**config.mk**
```make
export PLATFORM = ihp-sg13g2
export DESIGN_NAME = dx_stage_buffer
export DESIGN_NICKNAME = d
export VERILOG_FILES = /design/src/rtl/dx_stage_buffer.sv
export SDC_FILE = /design/constraint.sdc
export NUM_CORES = 1
export LEC_CHECK = 0
export BUFFER_PORTS_ARGS = -buffer_cell sg13g2_buf_2
export CAP_MARGIN = 20
export CORE_UTILIZATION = 52
export DETAILED_ROUTE_END_ITERATION = 10
export PLACE_DENSITY = 0.77
export SLEW_MARGIN = 20
export SYNTH_ARGS = -nofsm -noshare
export SYNTH_HDL_FRONTEND = slang
export SYNTH_SLANG_ARGS = --single-unit
```
**constraint.sdc**
```tcl
create_clock -name clock -period 1.2 [get_ports clock]
set_input_delay 0.24 -clock clock [delete_from_list [all_inputs] [get_ports clock]]
set_output_delay 0.24 -clock clock [all_outputs]
set_load 0.005 [all_outputs]
```
**src/rtl/dx_stage_buffer.sv**
```systemverilog
// Decode->execute stage buffer: two-entry skid buffer with valid/ready on both sides,
// flush-to-bubble, NOP on empty output slot and a saturating back-pressure counter.
module dx_stage_buffer #(
  parameter int                DATA_W    = 32,
  parameter int                CTRL_W    = 10,
  parameter logic [DATA_W-1:0] NOP_INSTR = '0,
  parameter int                CNT_W     = 16
) (
  input  logic              clock,
  input  logic              reset,
  input  logic              flush,
  input  logic              in_valid,
  output logic              in_ready,
  input  logic [DATA_W-1:0] in_PC_next,
  input  logic [DATA_W-1:0] in_instr,
  input  logic [DATA_W-1:0] in_immediate,
  input  logic [DATA_W-1:0] in_data_readRegA,
  input  logic [DATA_W-1:0] in_data_readRegB,
  input  logic [CTRL_W-1:0] in_ctrl_signals,
  output logic              out_valid,
  input  logic              out_ready,
  output logic [DATA_W-1:0] out_PC_next,
  output logic [DATA_W-1:0] out_instr,
  output logic [DATA_W-1:0] out_immediate,
  output logic [DATA_W-1:0] out_data_readRegA,
  output logic [DATA_W-1:0] out_data_readRegB,
  output logic [CTRL_W-1:0] out_ctrl_signals,
  output logic [CNT_W-1:0]  stall_count
);

  typedef enum logic [1:0] {EMPTY, ONE, FULL} state_t;

  typedef struct packed {
    logic [DATA_W-1:0] pc;
    logic [DATA_W-1:0] instr;
    logic [DATA_W-1:0] imm;
    logic [DATA_W-1:0] rega;
    logic [DATA_W-1:0] regb;
    logic [CTRL_W-1:0] ctrl;
  } entry_t;

  localparam entry_t BUBBLE = '{pc: '0, instr: NOP_INSTR, imm: '0,
                                rega: '0, regb: '0, ctrl: '0};
  localparam logic [CNT_W-1:0] CNT_MAX = '1;

  state_t           state_q, state_d;
  entry_t           m_q, m_d;
  entry_t           s_q, s_d;
  logic [CNT_W-1:0] cnt_q, cnt_d;
  entry_t           in_entry;
  logic             accept;
  logic             drain;

  assign in_entry = '{pc: in_PC_next, instr: in_instr, imm: in_immediate,
                      rega: in_data_readRegA, regb: in_data_readRegB,
                      ctrl: in_ctrl_signals};

  // Handshake flags decode only the registered state, never the peer's inputs.
  assign in_ready  = (state_q != FULL);
  assign out_valid = (state_q != EMPTY);
  assign accept    = in_valid & in_ready;
  assign drain     = out_valid & out_ready;

  always_comb begin
    state_d = state_q;
    m_d     = m_q;
    s_d     = s_q;
    if (flush) begin
      state_d = EMPTY;
      m_d     = BUBBLE;
      s_d     = BUBBLE;
    end else begin
      case (state_q)
        EMPTY: begin
          if (accept) begin
            state_d = ONE;
            m_d     = in_entry;
          end
        end
        ONE: begin
          if (accept && drain) begin
            m_d = in_entry;
          end else if (accept) begin
            state_d = FULL;
            s_d     = in_entry;
          end else if (drain) begin
            state_d = EMPTY;
            m_d     = BUBBLE;
          end
        end
        FULL: begin
          if (drain) begin
            state_d = ONE;
            m_d     = s_q;
            s_d     = BUBBLE;
          end
        end
        default: begin
          state_d = EMPTY;
          m_d     = BUBBLE;
          s_d     = BUBBLE;
        end
      endcase
    end
  end

  // Counts stalled cycles even across a flush; only reset clears it.
  always_comb begin
    cnt_d = cnt_q;
    if (out_valid && !out_ready && (cnt_q != CNT_MAX)) begin
      cnt_d = cnt_q + 1'b1;
    end
  end

  always_ff @(posedge clock) begin
    if (reset) begin
      state_q <= EMPTY;
      m_q     <= BUBBLE;
      s_q     <= BUBBLE;
      cnt_q   <= '0;
    end else begin
      state_q <= state_d;
      m_q     <= m_d;
      s_q     <= s_d;
      cnt_q   <= cnt_d;
    end
  end

  assign out_PC_next       = m_q.pc;
  assign out_instr         = m_q.instr;
  assign out_immediate     = m_q.imm;
  assign out_data_readRegA = m_q.rega;
  assign out_data_readRegB = m_q.regb;
  assign out_ctrl_signals  = m_q.ctrl;
  assign stall_count       = cnt_q;

endmodule

```
### Word-level counts from Yosys, hierarchy flattened

Cells that the tools add are included.

* reduce and logical (&&, ||, !) cells: 10
* mux-type cells: 14
* equal/unequal tests: 11
* bitwise logic cells: 3
* add/sub/neg operators: 1

Operator list (number)
* two-way mux 170 bit: 6
* one-hot mux 170 bit (3 select lines): 2
* adder 16 x 1 -> 16 bit, second input constant: 1
* inequality test 16 bit, second input constant: 1
* AND reduction 4 bit: 3
* two-way mux 2 bit: 5
* inequality test 2 bit, second input constant: 5
* inequality test 3 bit, second input constant: 3
* one-hot mux 2 bit (3 select lines): 1
* logical AND 1 bit: 3
* bitwise AND 1 bit: 2
* equality test 2 x 1 -> 1 bit, second input constant: 1
* equality test 2 bit, second input constant: 1
* zero test 2 bit: 1
* nonzero test 2 bit: 1
* OR reduction 2 bit: 1
* zero test 1 bit: 1
* inverter 1 bit: 1

* bits of input ports: 175
* word-level logic and storage cells: 53
* output and inout port bits: 188
* bits in registers: 358

### Longest topological paths before layout

Gate-level depths: netlist of run 1.

* depth in word-level cells: 6
* gate-level depth with buffers: 8
* depth with buffers taken out: 5

### Worst setup path before layout of run 1

Ideal clock, no wire load.

* path type: input to register
* from: input in_valid
* to: register s_q[160] in the netlist's numbering
* stages: 8
* path buffers: 4
* arrival time: 0.999 ns
* setup slack: 0.083 ns
* library setup time: 0.117 ns
* required time: 1.083 ns
* path through: buf_2 -> nand2b_1 -> a22oi_1 -> buf_4 -> buf_8 -> buf_8 -> mux2_1 -> and2_1

* cells in the longest elaborated chain, start to end: 4
* elaborated cells between the ends (all ways): 5
* those cells by class: eq/ne (2); bitwise (1); reduce/logical (2)

RTL lines
* start, declared: line 12 `input logic in_valid,`
* bitwise AND 1 bit (*): line 61 `assign accept = in_valid & in_ready;`
* logical AND 1 bit: line 81 `if (accept && drain) begin`
* inequality test 2 bit (no line)
* AND reduction 4 bit (no line) (*)
* end signal, assigned: line 119 `s_q <= BUBBLE;`
* end signal, assigned: line 124 `s_q <= s_d;`
* end, declared: line 48 `entry_t s_q, s_d;`

Mark *: on every way between the ends. The rest lies on a longest branch, timed or not.
A chain may end at the register's enable or synchronous reset.

### Worst setup path after layout of run 1

* from: register state_q[1]
* to: register m_q, in the netlist out_data_readRegA[3]

* cells in the longest elaborated chain, start to end: 5
* elaborated cells between the ends (all ways): 15
* those cells by class: eq/ne (7); mux (2); bitwise (2); reduce/logical (4)

RTL lines
* start, declared: line 46 `state_t state_q, state_d;`
* start signal, assigned: line 122 `state_q <= state_d;`
* inequality test 2 bit or nonzero test 2 bit (tied branches): line 59, 60
* bitwise AND 1 bit, on equally long branches: line 61, 62
* logical AND 1 bit: line 81
* inequality test 3 bit (no line) or two-way mux 170 bit (tied branches)
* AND reduction 4 bit (no line) or one-hot mux 170 bit (3 select lines) (tied branches)
* end signal, assigned: line 123 `m_q <= m_d;`
* end, declared: line 47 `entry_t m_q, m_d;`

Several ways; a longest one is shown, not always the timed one.

==> impl_metrics.json, run 1 <==
{
  "cts_sinks": 358,
  "final_cell_mix": "404 x buf_2, 358 x tiehi, 355 x dfrbpq_1",
  "clk_pin_slew_ns": 0.03,
  "rsz0062_at_grt": "true",
  "finalInstanceArea_sq_um": 44100,
  "arrival_ns": 1.46,
  "io_buffer_count": 362,
  "clock_skew_ns": 0.0201,
  "grt_usage_pct": 11.6,
  "tightest_slew_ns": 0.243,
  "tritoncts": "built",
  "hold_viol": 0,
  "clock_latency_ns": 0.33,
  "setup_violations": 65,
  "placed_area_sq_um": 39700,
  "routedWlPerCell_um": 28.5,
  "fmax_mhz": 786,
  "clk_path_buf_depth": 3,
  "cts-root-buf": "buf_8",
  "crit_type": "register to register",
  "start_util_pct": 52.9,
  "metal4_usage_pct": 0.119,
  "tns_ns": -1.16,
  "p_leak_nw": 1370,
  "dpl_worst_slack_ns": -0.215,
  "p_per_area_nw_per_um2": 661,
  "synth_area_sq_um": 31400,
  "avgSynthCellArea_sq_um": 19.1,
  "grt_pass1_wl_mm": 110,
  "grt_max_degree": 9,
  "yosysSeqAreaShare_pct": 55.8,
  "use_metal3_pct": 17.3,
  "totalWireLength_mm": 74.8,
  "outcome": "finished with violations",
  "drv_slew": 0,
  "yosys_warnings": 1,
  "nets": 2795,
  "hold_slack_ns": 0.0803,
  "ir_drop_v": 0.0115,
  "rows": 64,
  "die_area_sq_um": 78900,
  "cap_viol_max_count": 0,
  "cp.required_ns": 1.39,
  "dp_hpwl_mm": 57.6,
  "top_usage_layer": "Metal2",
  "firstDrtPassIters": 5,
  "yosys.cell_types.count": 31,
  "grt_pass1_vias": 15250,
  "vias": 15344,
  "die_x_um": 281,
  "synth_seq_cells": 358,
  "fin_ws_ns": -0.0730,
  "globalplace.congestion": 0.567,
  "worstSetupStartpointType": "register",
  "min_period_ns": 1.27,
  "grt_overflow": 0,
  "violations": "negative setup slack",
  "drive_above_1_share_pct": 24.8,
  "remaining_drc_errors": 0,
  "hold_path_class": "input pin to register",
  "antenna_cells": 0,
  "path_max_fanout": 6,
  "hold-path-cell-count": 2,
  "die_height_um": 281,
  "grt_util_metal2_pct": 30.5,
  "synthCells": 1641,
  "critPathCaptureType": "register",
  "htreeDepth": 3,
  "ant_nets": 0,
  "final_common_cell": "buf_2",
  "avgViaCountPerCell": 5.85,
  "antenna_found_initial": 0,
  "numCtsBuffers": 54,
  "n_tap_cell": 0,
  "n_fill_cell": 2354,
  "core_sq_um": 59300,
  "fin_crit_sh_pct": 106,
  "r2r_cells": 8,
  "relSlewSlack_pct": 90.3,
  "drv_fanout": 0,
  "drt_iter0_drc": 966,
  "pin_count": 363,
  "area_growth_pct": 40.3
}
==> layer usage <==
| layer | vias to the layer above | routed length, um |
|---|---|---|
| Metal1 | 7736 | - |
| Metal4 | 0 | 2710 |
| Metal3 | 463 | 30600 |
| Metal5 | - | 0 |
| Metal2 | 7145 | 41600 |
==> metrics by stage <==
stage	power [mW]	cells	utilization, %
global placement	18.9	2526	66.9
floorplan	17.9	1998	-
CTS	28.8	2598	71.7
detailed placement	19.0	2528	66.9
finish	29.1	2622	74.3
global route	29.8	2622	74.3
==> cells by family (layout without fill, tap and decap cells) <==
kind of cell,after synthesis,in the layout,share of synthesized area [%]
AND/OR/NAND/NOR,397,397,11.7
multiplexers,175,175,10.1
buffers and inverters,172,796,5.83
flip-flops,358,358,55.8
other,1,358,0.0231
AO/OA/AOI/OAI,538,538,16.6
==> where the power goes <==
part	switching, mW	internal, mW
clock network	3.45	6.33
logic	1.26	1.44
registers	0.121	16.5
==> synth_stat cells <==
master | instances | area, sq um
nand3b_1 | 1 | 12.7
and3_1 | 3 | 38.1
nand2_1 | 6 | 43.5
buf_1 | 53 | 385
a221oi_1 | 2 | 29.0
nand4_1 | 7 | 76.2
a21oi_1 | 184 | 1670
nor4_2 | 1 | 21.8
or3_1 | 1 | 12.7
nor4_1 | 2 | 21.8
nor2b_1 | 6 | 54.4
a22oi_1 | 171 | 1860
buf_4 | 29 | 421
inv_1 | 10 | 54.4
and2_1 | 344 | 3120
o21ai_1 | 180 | 1630
inv_2 | 1 | 7.26
and4_1 | 5 | 72.6
nand3_1 | 2 | 18.1
tiehi | 1 | 7.26
nor2_1 | 8 | 58.1
a21oi_2 | 1 | 14.5
buf_2 | 62 | 562
nand2b_1 | 1 | 9.07
mux2_1 | 175 | 3180
buf_8 | 17 | 401
or3_2 | 1 | 14.5
or2_1 | 1 | 9.07
dfrbpq_1 | 358 | 17500
nor2_2 | 2 | 21.8
nor3_1 | 6 | 54.4
==> registers in the layout (all words and copies together), names as in the netlist <==
register,count
stall_count,16
out_ctrl_signals,10
out_immediate,32
out_data_readRegA,32
state_q,2
s_q,170
out_data_readRegB,32
out_PC_next,32
out_instr,32
==> cell type report <==
cell class | instances | area (sq um) | share of cell area [%]
flip-flops and latches | 358 | 17500 | 39.8
multi-input cells | 1110 | 12100 | 27.4
repair buffers | 727 | 9380 | 21.3
tie cells | 358 | 2600 | 5.90
clock buffers | 57 | 2390 | 5.42
inverters | 11 | 78.0 | 0.177
clock inverters | 1 | 7.26 | 0.0165
==> worst paths after layout <==
path / slack [ns] / start / endpoint
max: -0.07 / state_q[1]$_SDFFE_PP0P_ / out_data_readRegA[3]$_SDFFE_PP0P_
min: 0.08 / flush / state_q[1]$_SDFFE_PP0P_
min reg2reg: 0.32 / out_immediate[3]$_SDFFE_PP0P_ / out_immediate[3]$_SDFFE_PP0P_
max reg2reg: -0.07 / state_q[1]$_SDFFE_PP0P_ / out_data_readRegA[3]$_SDFFE_PP0P_
==> critical path, stage by stage (launching register included) <==
cell and delay [ns]:
dfrbpq_2 0.22, mux2_1 0.19, mux2_2 0.18, buf_8 0.11
buf_16 0.09, buf_16 0.07, buf_16 0.07, o21ai_1 0.13
a21oi_1 0.08
==> repair_timing <==
action / 4_1_cts / 5_1_grt
setup buffers: 12 / 24
cloned: 0 / 0
endpoints found under the setup margin: 179 / 217
pin swaps: 6 / 54
gates resized for setup: 40 / 122
hold buffers: 0 / 0
(Power assumes the default switching activity.)
==> run 2: changes to the inputs <==
BUFFER_PORTS_ARGS = not set   (was -buffer_cell sg13g2_buf_2)
DONT_BUFFER_PORTS = 1   (was not set)
PLACE_DENSITY = 0.7   (was 0.77)
==> run 2 against run 1 <==
The run still ends with negative setup slack unresolved. Design area decreased by 11%. Hold slack got worse by 0.017 ns. Fmax increased by 5.5%. Critical path type unchanged. Largest cell class unchanged. Largest power group unchanged.
==> impl_metrics.json, run 2 (synthesis results as in run 1) <==
{
  "violations": "negative setup slack",
  "hold-path-cell-count": 2,
  "cap_viol_max_count": 0,
  "r2r-start": "state_q[0]$_SDFFE_PP0P_",
  "vias": 13277,
  "path_max_fanout": 6,
  "clk_pin_slew_ns": 0.03,
  "final_cell_mix": "358 x tiehi, 356 x dfrbpq_1, 344 x and2_1",
  "tritoncts": "built",
  "hp-start": "in_valid",
  "dp_hpwl_mm": 52.0,
  "avgViaCountPerCell": 5.97,
  "reg2reg_to": "stall_count[15]$_SDFFE_PP0P_",
  "rsz0062_at_grt": "true",
  "dpl_worst_slack_ns": -0.171,
  "clock_latency_ns": 0.32,
  "power_mw": 28.3,
  "r2r_cells": 9,
  "clock_skew_ns": 0.00756,
  "crit_type": "register to register",
  "cts-root-buf": "buf_8",
  "firstDrtPassIters": 4,
  "p_per_area_nw_per_um2": 720,
  "drt_iter0_drc": 779,
  "drv_fanout": 0,
  "io_buffer_count": 0,
  "whs_endpoint": "state_q[1]$_SDFFE_PP0P_",
  "setup_violations": 1,
  "min_period_ns": 1.21,
  "hold_path_class": "input pin to register",
  "grt_usage_pct": 10.6,
  "clk_path_buf_depth": 3,
  "totalWireLength_mm": 66.4,
  "p_leak_nw": 1570,
  "globalplace.congestion": 0.555,
  "grt_pass1_wl_mm": 98.8,
  "area_growth_pct": 24.8,
  "n_fill_cell": 2694,
  "cp.required_ns": 1.39,
  "tightest_slew_ns": 0.258,
  "core_sq_um": 59300,
  "drive_above_1_share_pct": 11.6,
  "regMostFlops": "s_q",
  "worstSetupStartpointType": "register",
  "fin_ws_ns": -0.00630,
  "antenna_cells": 0,
  "ir_drop_v": 0.00977,
  "outcome": "finished with violations",
  "relSlewSlack_pct": 89.7,
  "nets": 2398,
  "n_tap_cell": 0,
  "final_common_cell": "tiehi",
  "drv_slew": 0,
  "grt_pass1_vias": 13507,
  "postLayoutCoreUtil_pct": 66.1,
  "largest_reg_flops": 170,
  "start_util_pct": 52.9,
  "cts_sinks": 358,
  "fmax_mhz": 829,
  "htreeDepth": 3,
  "antenna_found_initial": 0,
  "die_area_sq_um": 78900,
  "fin_crit_sh_pct": 101,
  "grt_max_degree": 12,
  "hold_viol": 0,
  "arrival_ns": 1.40,
  "die_height_um": 281,
  "ant_nets": 0,
  "numCtsBuffers": 54,
  "die_x_um": 281,
  "pin_count": 363,
  "remaining_drc_errors": 0,
  "critPathCaptureType": "register",
  "rows": 64,
  "routedWlPerCell_um": 29.9,
  "r2r_slack_ns": -0.006,
  "grt_overflow": 0
}
[run 2: changes by cell type in the layout (fill, tap and decap cells not counted), sizes merged]
cell         delta
buf           -400
dlygate4sd3     +3
[run 2: repair_timing]
action                     4_1_cts  5_1_grt
setup buffers                    6       18
resized for setup               16       90
setup endpoints to repair       93      277
hold endpoints to repair        10        0
pin swaps                        2       21
hold buffers                     3        0
[run 2: final cells by class]
type	instances	area (sq um)	area share, %
repair buffers	330	4540	11.6
multi-input cells	1110	12100	30.8
inverters	11	74.4	0.190
tie cells	358	2600	6.62
clock buffers	57	2390	6.09
flip-flops and latches	358	17500	44.7
clock inverters	1	7.26	0.0185
[run 2: worst max-delay path by stage]
stage / slack (ns) / startpoint / endpoint / depth (start not counted)
final: -0.006 / state_q[0]$_SDFFE_PP0P_ / stall_count[15]$_SDFFE_PP0P_ / 9
after global placement: -0.005 / out_ready / out_PC_next[9]$_SDFFE_PP0P_ / 7
after global routing: -0.06 / state_q[0]$_SDFFE_PP0P_ / s_q[72]$_SDFFE_PP0P_ / 9
after CTS: -0.04 / state_q[1]$_SDFFE_PP0P_ / in_ready / 6
after floorplan: 0.08 / in_valid / s_q[160]$_SDFFE_PP0P_ / 8
after detailed placement: -0.17 / state_q[1]$_SDFFE_PP0P_ / out_data_readRegB[14]$_SDFFE_PP0P_ / 8
[run 2: critical path: stages (launching register included)]
cell	delay, ns
dfrbpq_2	0.21
buf_8	0.09
buf_1	0.08
nor2_2	0.05
buf_1	0.10
nor4_2	0.14
buf_2	0.14
buf_1	0.09
nand3_1	0.10
a21oi_1	0.10
[run 2: where the power goes]
part | switching (mW) | internal, mW | total (mW)
clock network | 3.43 | 6.33 | 9.76
logic | 0.920 | 0.861 | 1.78
registers | 0.172 | 16.5 | 16.7
total | 4.52 | 23.7 | 28.3
[run 2: through the flow]
step,TNS [ns],instance area (sq um),hold slack [ns],instances
finish,-0.00630,39200,0.0633,2225
global route,-3.50,39200,0.0201,2225
CTS,-0.215,38200,0.0221,2206
detailed placement,-4.52,35700,0.305,2140
global placement,-0.0120,35600,0.301,2135
floorplan,0,34000,0.300,1998
[run 2: per-layer routing]
layer	GRT usage, %	wire [um]	vias to the layer above
Metal1	-	-	6919
Metal5	0	0	-
Metal4	0.244	1550	0
Metal3	17.1	29500	255
Metal2	25.9	35400	6103
==> run 3: changes to the inputs <==
ABC_AREA = 1   (was not set)
PLACE_DENSITY = 0.71   (was 0.7)
==> run 3 against run 2 <==
The run still ends with negative setup slack unresolved. Design area increased by 16%. Die area shrank 4.9%. Global-route usage up 1.9 points. Clock power grew 0.9%. Non-clock buffer count grew 147. Wire length grew 31%. Cell count rose by 7.9%. Sequential cell count did not move. Fmax is 25% lower. Clock skew is 0.0038 ns higher. First-iteration DRC count increased by 80%. Utilization up 15 points.
==> impl_metrics.json, run 3 <==
{
  "globalplace.congestion": 0.569,
  "synth_area_sq_um": 29700,
  "regMostFlops": "s_q",
  "nets": 2574,
  "hold_viol": 0,
  "r2r_slack_ns": -0.40,
  "synth_common_cells": "358 x dfrbpq_1, 352 x nor2_1, 175 x a21oi_1, 175 x o21ai_1, 172 x nor3_1",
  "reg2reg_to": "stall_count[10]$_SDFFE_PP0P_",
  "slowest_delay_ns": 0.19,
  "avgViaCountPerCell": 6.71,
  "n_tap_cell": 0,
  "clk_path_buf_depth": 3,
  "totalWireLength_mm": 86.8,
  "synth_ff_type": "dfrbpq_1",
  "drv_slew": 0,
  "ant_nets": 0,
  "cap_viol_max_count": 0,
  "outcome": "finished with violations",
  "grt_pass1_vias": 14823,
  "cp_slowest_cell": "nand4_1",
  "synth_area_leader_cell": "dfrbpq_1",
  "remaining_drc_errors": 0,
  "fmax_mhz": 624,
  "clk_pin_slew_ns": 0.03,
  "antenna_cells": 0,
  "final_cell_mix": "358 x tiehi, 353 x dfrbpq_1, 287 x nor2_1",
  "dp.cells": 2239,
  "synth_seq_cells": 358,
  "die_height_um": 274,
  "tightest_slew_ns": 0.278,
  "critPathCaptureType": "register",
  "placed_area_sq_um": 35000,
  "r2r_cells": 12,
  "r2r-start": "stall_count[3]$_SDFFE_PP0P_",
  "clkPwrFrac_pct": 33.1,
  "min_period_ns": 1.60,
  "grt_overflow": 0,
  "drive_above_1_share_pct": 32.2,
  "n_fill_cell": 1680,
  "power.internal_mw": 24.6,
  "htreeDepth": 3,
  "cp.required_ns": 1.40,
  "drt_iter0_drc": 1404,
  "grt_usage_pct": 12.4,
  "finalInstanceArea_sq_um": 45500,
  "cts_sinks": 358,
  "synth.area.top_cells": "dfrbpq_1 59%, nor2_1 8.6%, a221oi_1 8.3%, a21oi_1 5.4%, o21ai_1 5.4%",
  "yosys.cell_types.count": 24,
  "cp_common_cell": "nor3_2",
  "final_common_cell": "tiehi",
  "die_x_um": 274,
  "yosysSeqAreaShare_pct": 59.1,
  "yosysTopAreaCellShare_pct": 59.1,
  "grt_max_degree": 9,
  "dp_hpwl_mm": 56.1,
  "hp-start": "in_data_readRegA[6]",
  "clock_skew_ns": 0.0113,
  "tritoncts": "built",
  "sequentialPowerShare_pct": 56.7,
  "pin_count": 363,
  "avgSynthCellArea_sq_um": 17.6,
  "core_sq_um": 55800,
  "swShare_pct": 17.4,
  "vias": 16102,
  "routedWlPerCell_um": 36.2,
  "grt_pass1_wl_mm": 110,
  "rsz0062_at_grt": "true",
  "p_per_area_nw_per_um2": 654,
  "numCtsBuffers": 54,
  "switchingPower_mw": 5.17,
  "area_growth_pct": 53.4,
  "crit_type": "register to register",
  "path_max_fanout": 6,
  "synth.most_common_cell": "dfrbpq_1",
  "comb_power_share_pct": 10.2,
  "worstSetupStartpointType": "register",
  "yosys_warnings": 1,
  "p_leak_nw": 1160,
  "synthCells": 1685,
  "io_buffer_count": 0,
  "die_area_sq_um": 75000,
  "ir_drop_v": 0.0153,
  "drv_fanout": 0,
  "fin_crit_sh_pct": 133,
  "start_util_pct": 53.2,
  "final_cells": 2401,
  "hold_slack_ns": 0.0309,
  "violations": "negative setup slack",
  "crit_chain": "inv_1, nor3_2, nand4_1, nor3_2, nand4_1, buf_2, nor3_2, nand3_1, buf_2, buf_1, nand3_1, a21oi_2",
  "hold-path-cell-count": 2,
  "clock_latency_ns": 0.32,
  "largest_reg_flops": 170,
  "whs_endpoint": "s_q[48]$_SDFFE_PP0P_",
  "fin_ws_ns": -0.401,
  "rows": 62,
  "relSlewSlack_pct": 88.9,
  "antenna_found_initial": 0,
  "setup_violations": 260,
  "cts-root-buf": "buf_8",
  "arrival_ns": 1.80,
  "hold_path_class": "input pin to register",
  "firstDrtPassIters": 4
}
run 3: changes by cell type after synthesis, sizes merged, moves of 39 or more:
cell | before | now
and2 | 344 | 0
nor2 | 10 | 352
mux2 | 175 | 0
a22oi | 171 | 0
nor3 | 6 | 175
a221oi | 2 | 170
nand2 | 6 | 45
run 3: cells by family after synthesis:
logic type,Yosys count,synth area share (%)
buffers and inverters,198,4.97
AOI/OAI and AO/OA,524,19.2
other,1,0.0245
DFF,358,59.1
xor gates and xnor gates,10,0.489
and+or+nand+nor,594,16.2
run 3: routing by layer:
layer   wire length (um)  up-vias  global-route usage, %
Metal4              5440       10                  0.159
Metal1                 -     7442                      -
Metal2             45600     7799                   30.8
Metal5                36        -                      0
Metal3             35700      851                   19.9
run 3: what timing repair did:
item	CTS	global route
setup buffers	42	51
gates resized for setup	278	562
gates cloned	0	0
pin swaps	35	202
setup endpoints to repair	341	356
hold endpoints to repair	23	10
hold buffers	19	10
run 3: area by class of cell:
class                           instances  area, sq um  area share (%)
Sequential cell                       358        17500            38.6
Multi-Input combinational cell       1128        12700            28.0
Timing Repair Buffer                  477        10100            22.1
Tie cell                              358         2600            5.71
Clock buffer                           57         2390            5.25
Inverter                               22          158           0.347
Clock inverter                          1         7.26          0.0160
run 3: stage by stage:
step / util [%] / setup TNS (ns) / total power [mW] / setup WS, ns
2_1_floorplan: - / -5.66 / 17.9 / -0.400
3_3_place_gp: 62.6 / -17.60 / 18.6 / -0.257
3_5_place_dp: 62.7 / -66.78 / 18.6 / -0.675
4_1_cts: 71.8 / -6.35 / 28.7 / -0.319
5_1_grt: 81.5 / -38.45 / 30.3 / -0.585
6_report: 81.5 / -14.71 / 29.8 / -0.401
run 3: power groups by stage:
stage               clock network [mW]  registers [mW]  logic [mW]
floorplan                            0            16.9       0.971
global placement                     0            17.0        1.58
detailed placement                   0            17.0        1.62
CTS                               9.82            16.9        2.01
global route                      10.3            16.9        3.19
finish                            9.85            16.9        3.02
run 3: worst max-delay path: cells and delay by family (launching register included):
family / cells / cell delay [ns]
AOI/OAI and AO/OA: 1 / 0.06
buffers and inverters: 4 / 0.38
DFF: 1 / 0.18
and+or+nand+nor: 7 / 0.86
run 3: worst max-delay path by stage:
stage,from,cells after the start,endpoint
after CTS,stall_count[1]$_SDFFE_PP0P_,12,stall_count[1]$_SDFFE_PP0P_
after detailed placement,state_q[0]$_SDFFE_PP0P_,12,out_instr[19]$_SDFFE_PP0P_
final,stall_count[3]$_SDFFE_PP0P_,12,stall_count[10]$_SDFFE_PP0P_
after global routing,stall_count[3]$_SDFFE_PP0P_,12,stall_count[10]$_SDFFE_PP0P_
after floorplan,stall_count[0]$_SDFFE_PP0P_,13,stall_count[10]$_SDFFE_PP0P_
after global placement,stall_count[1]$_SDFFE_PP0P_,13,stall_count[4]$_SDFFE_PP0P_
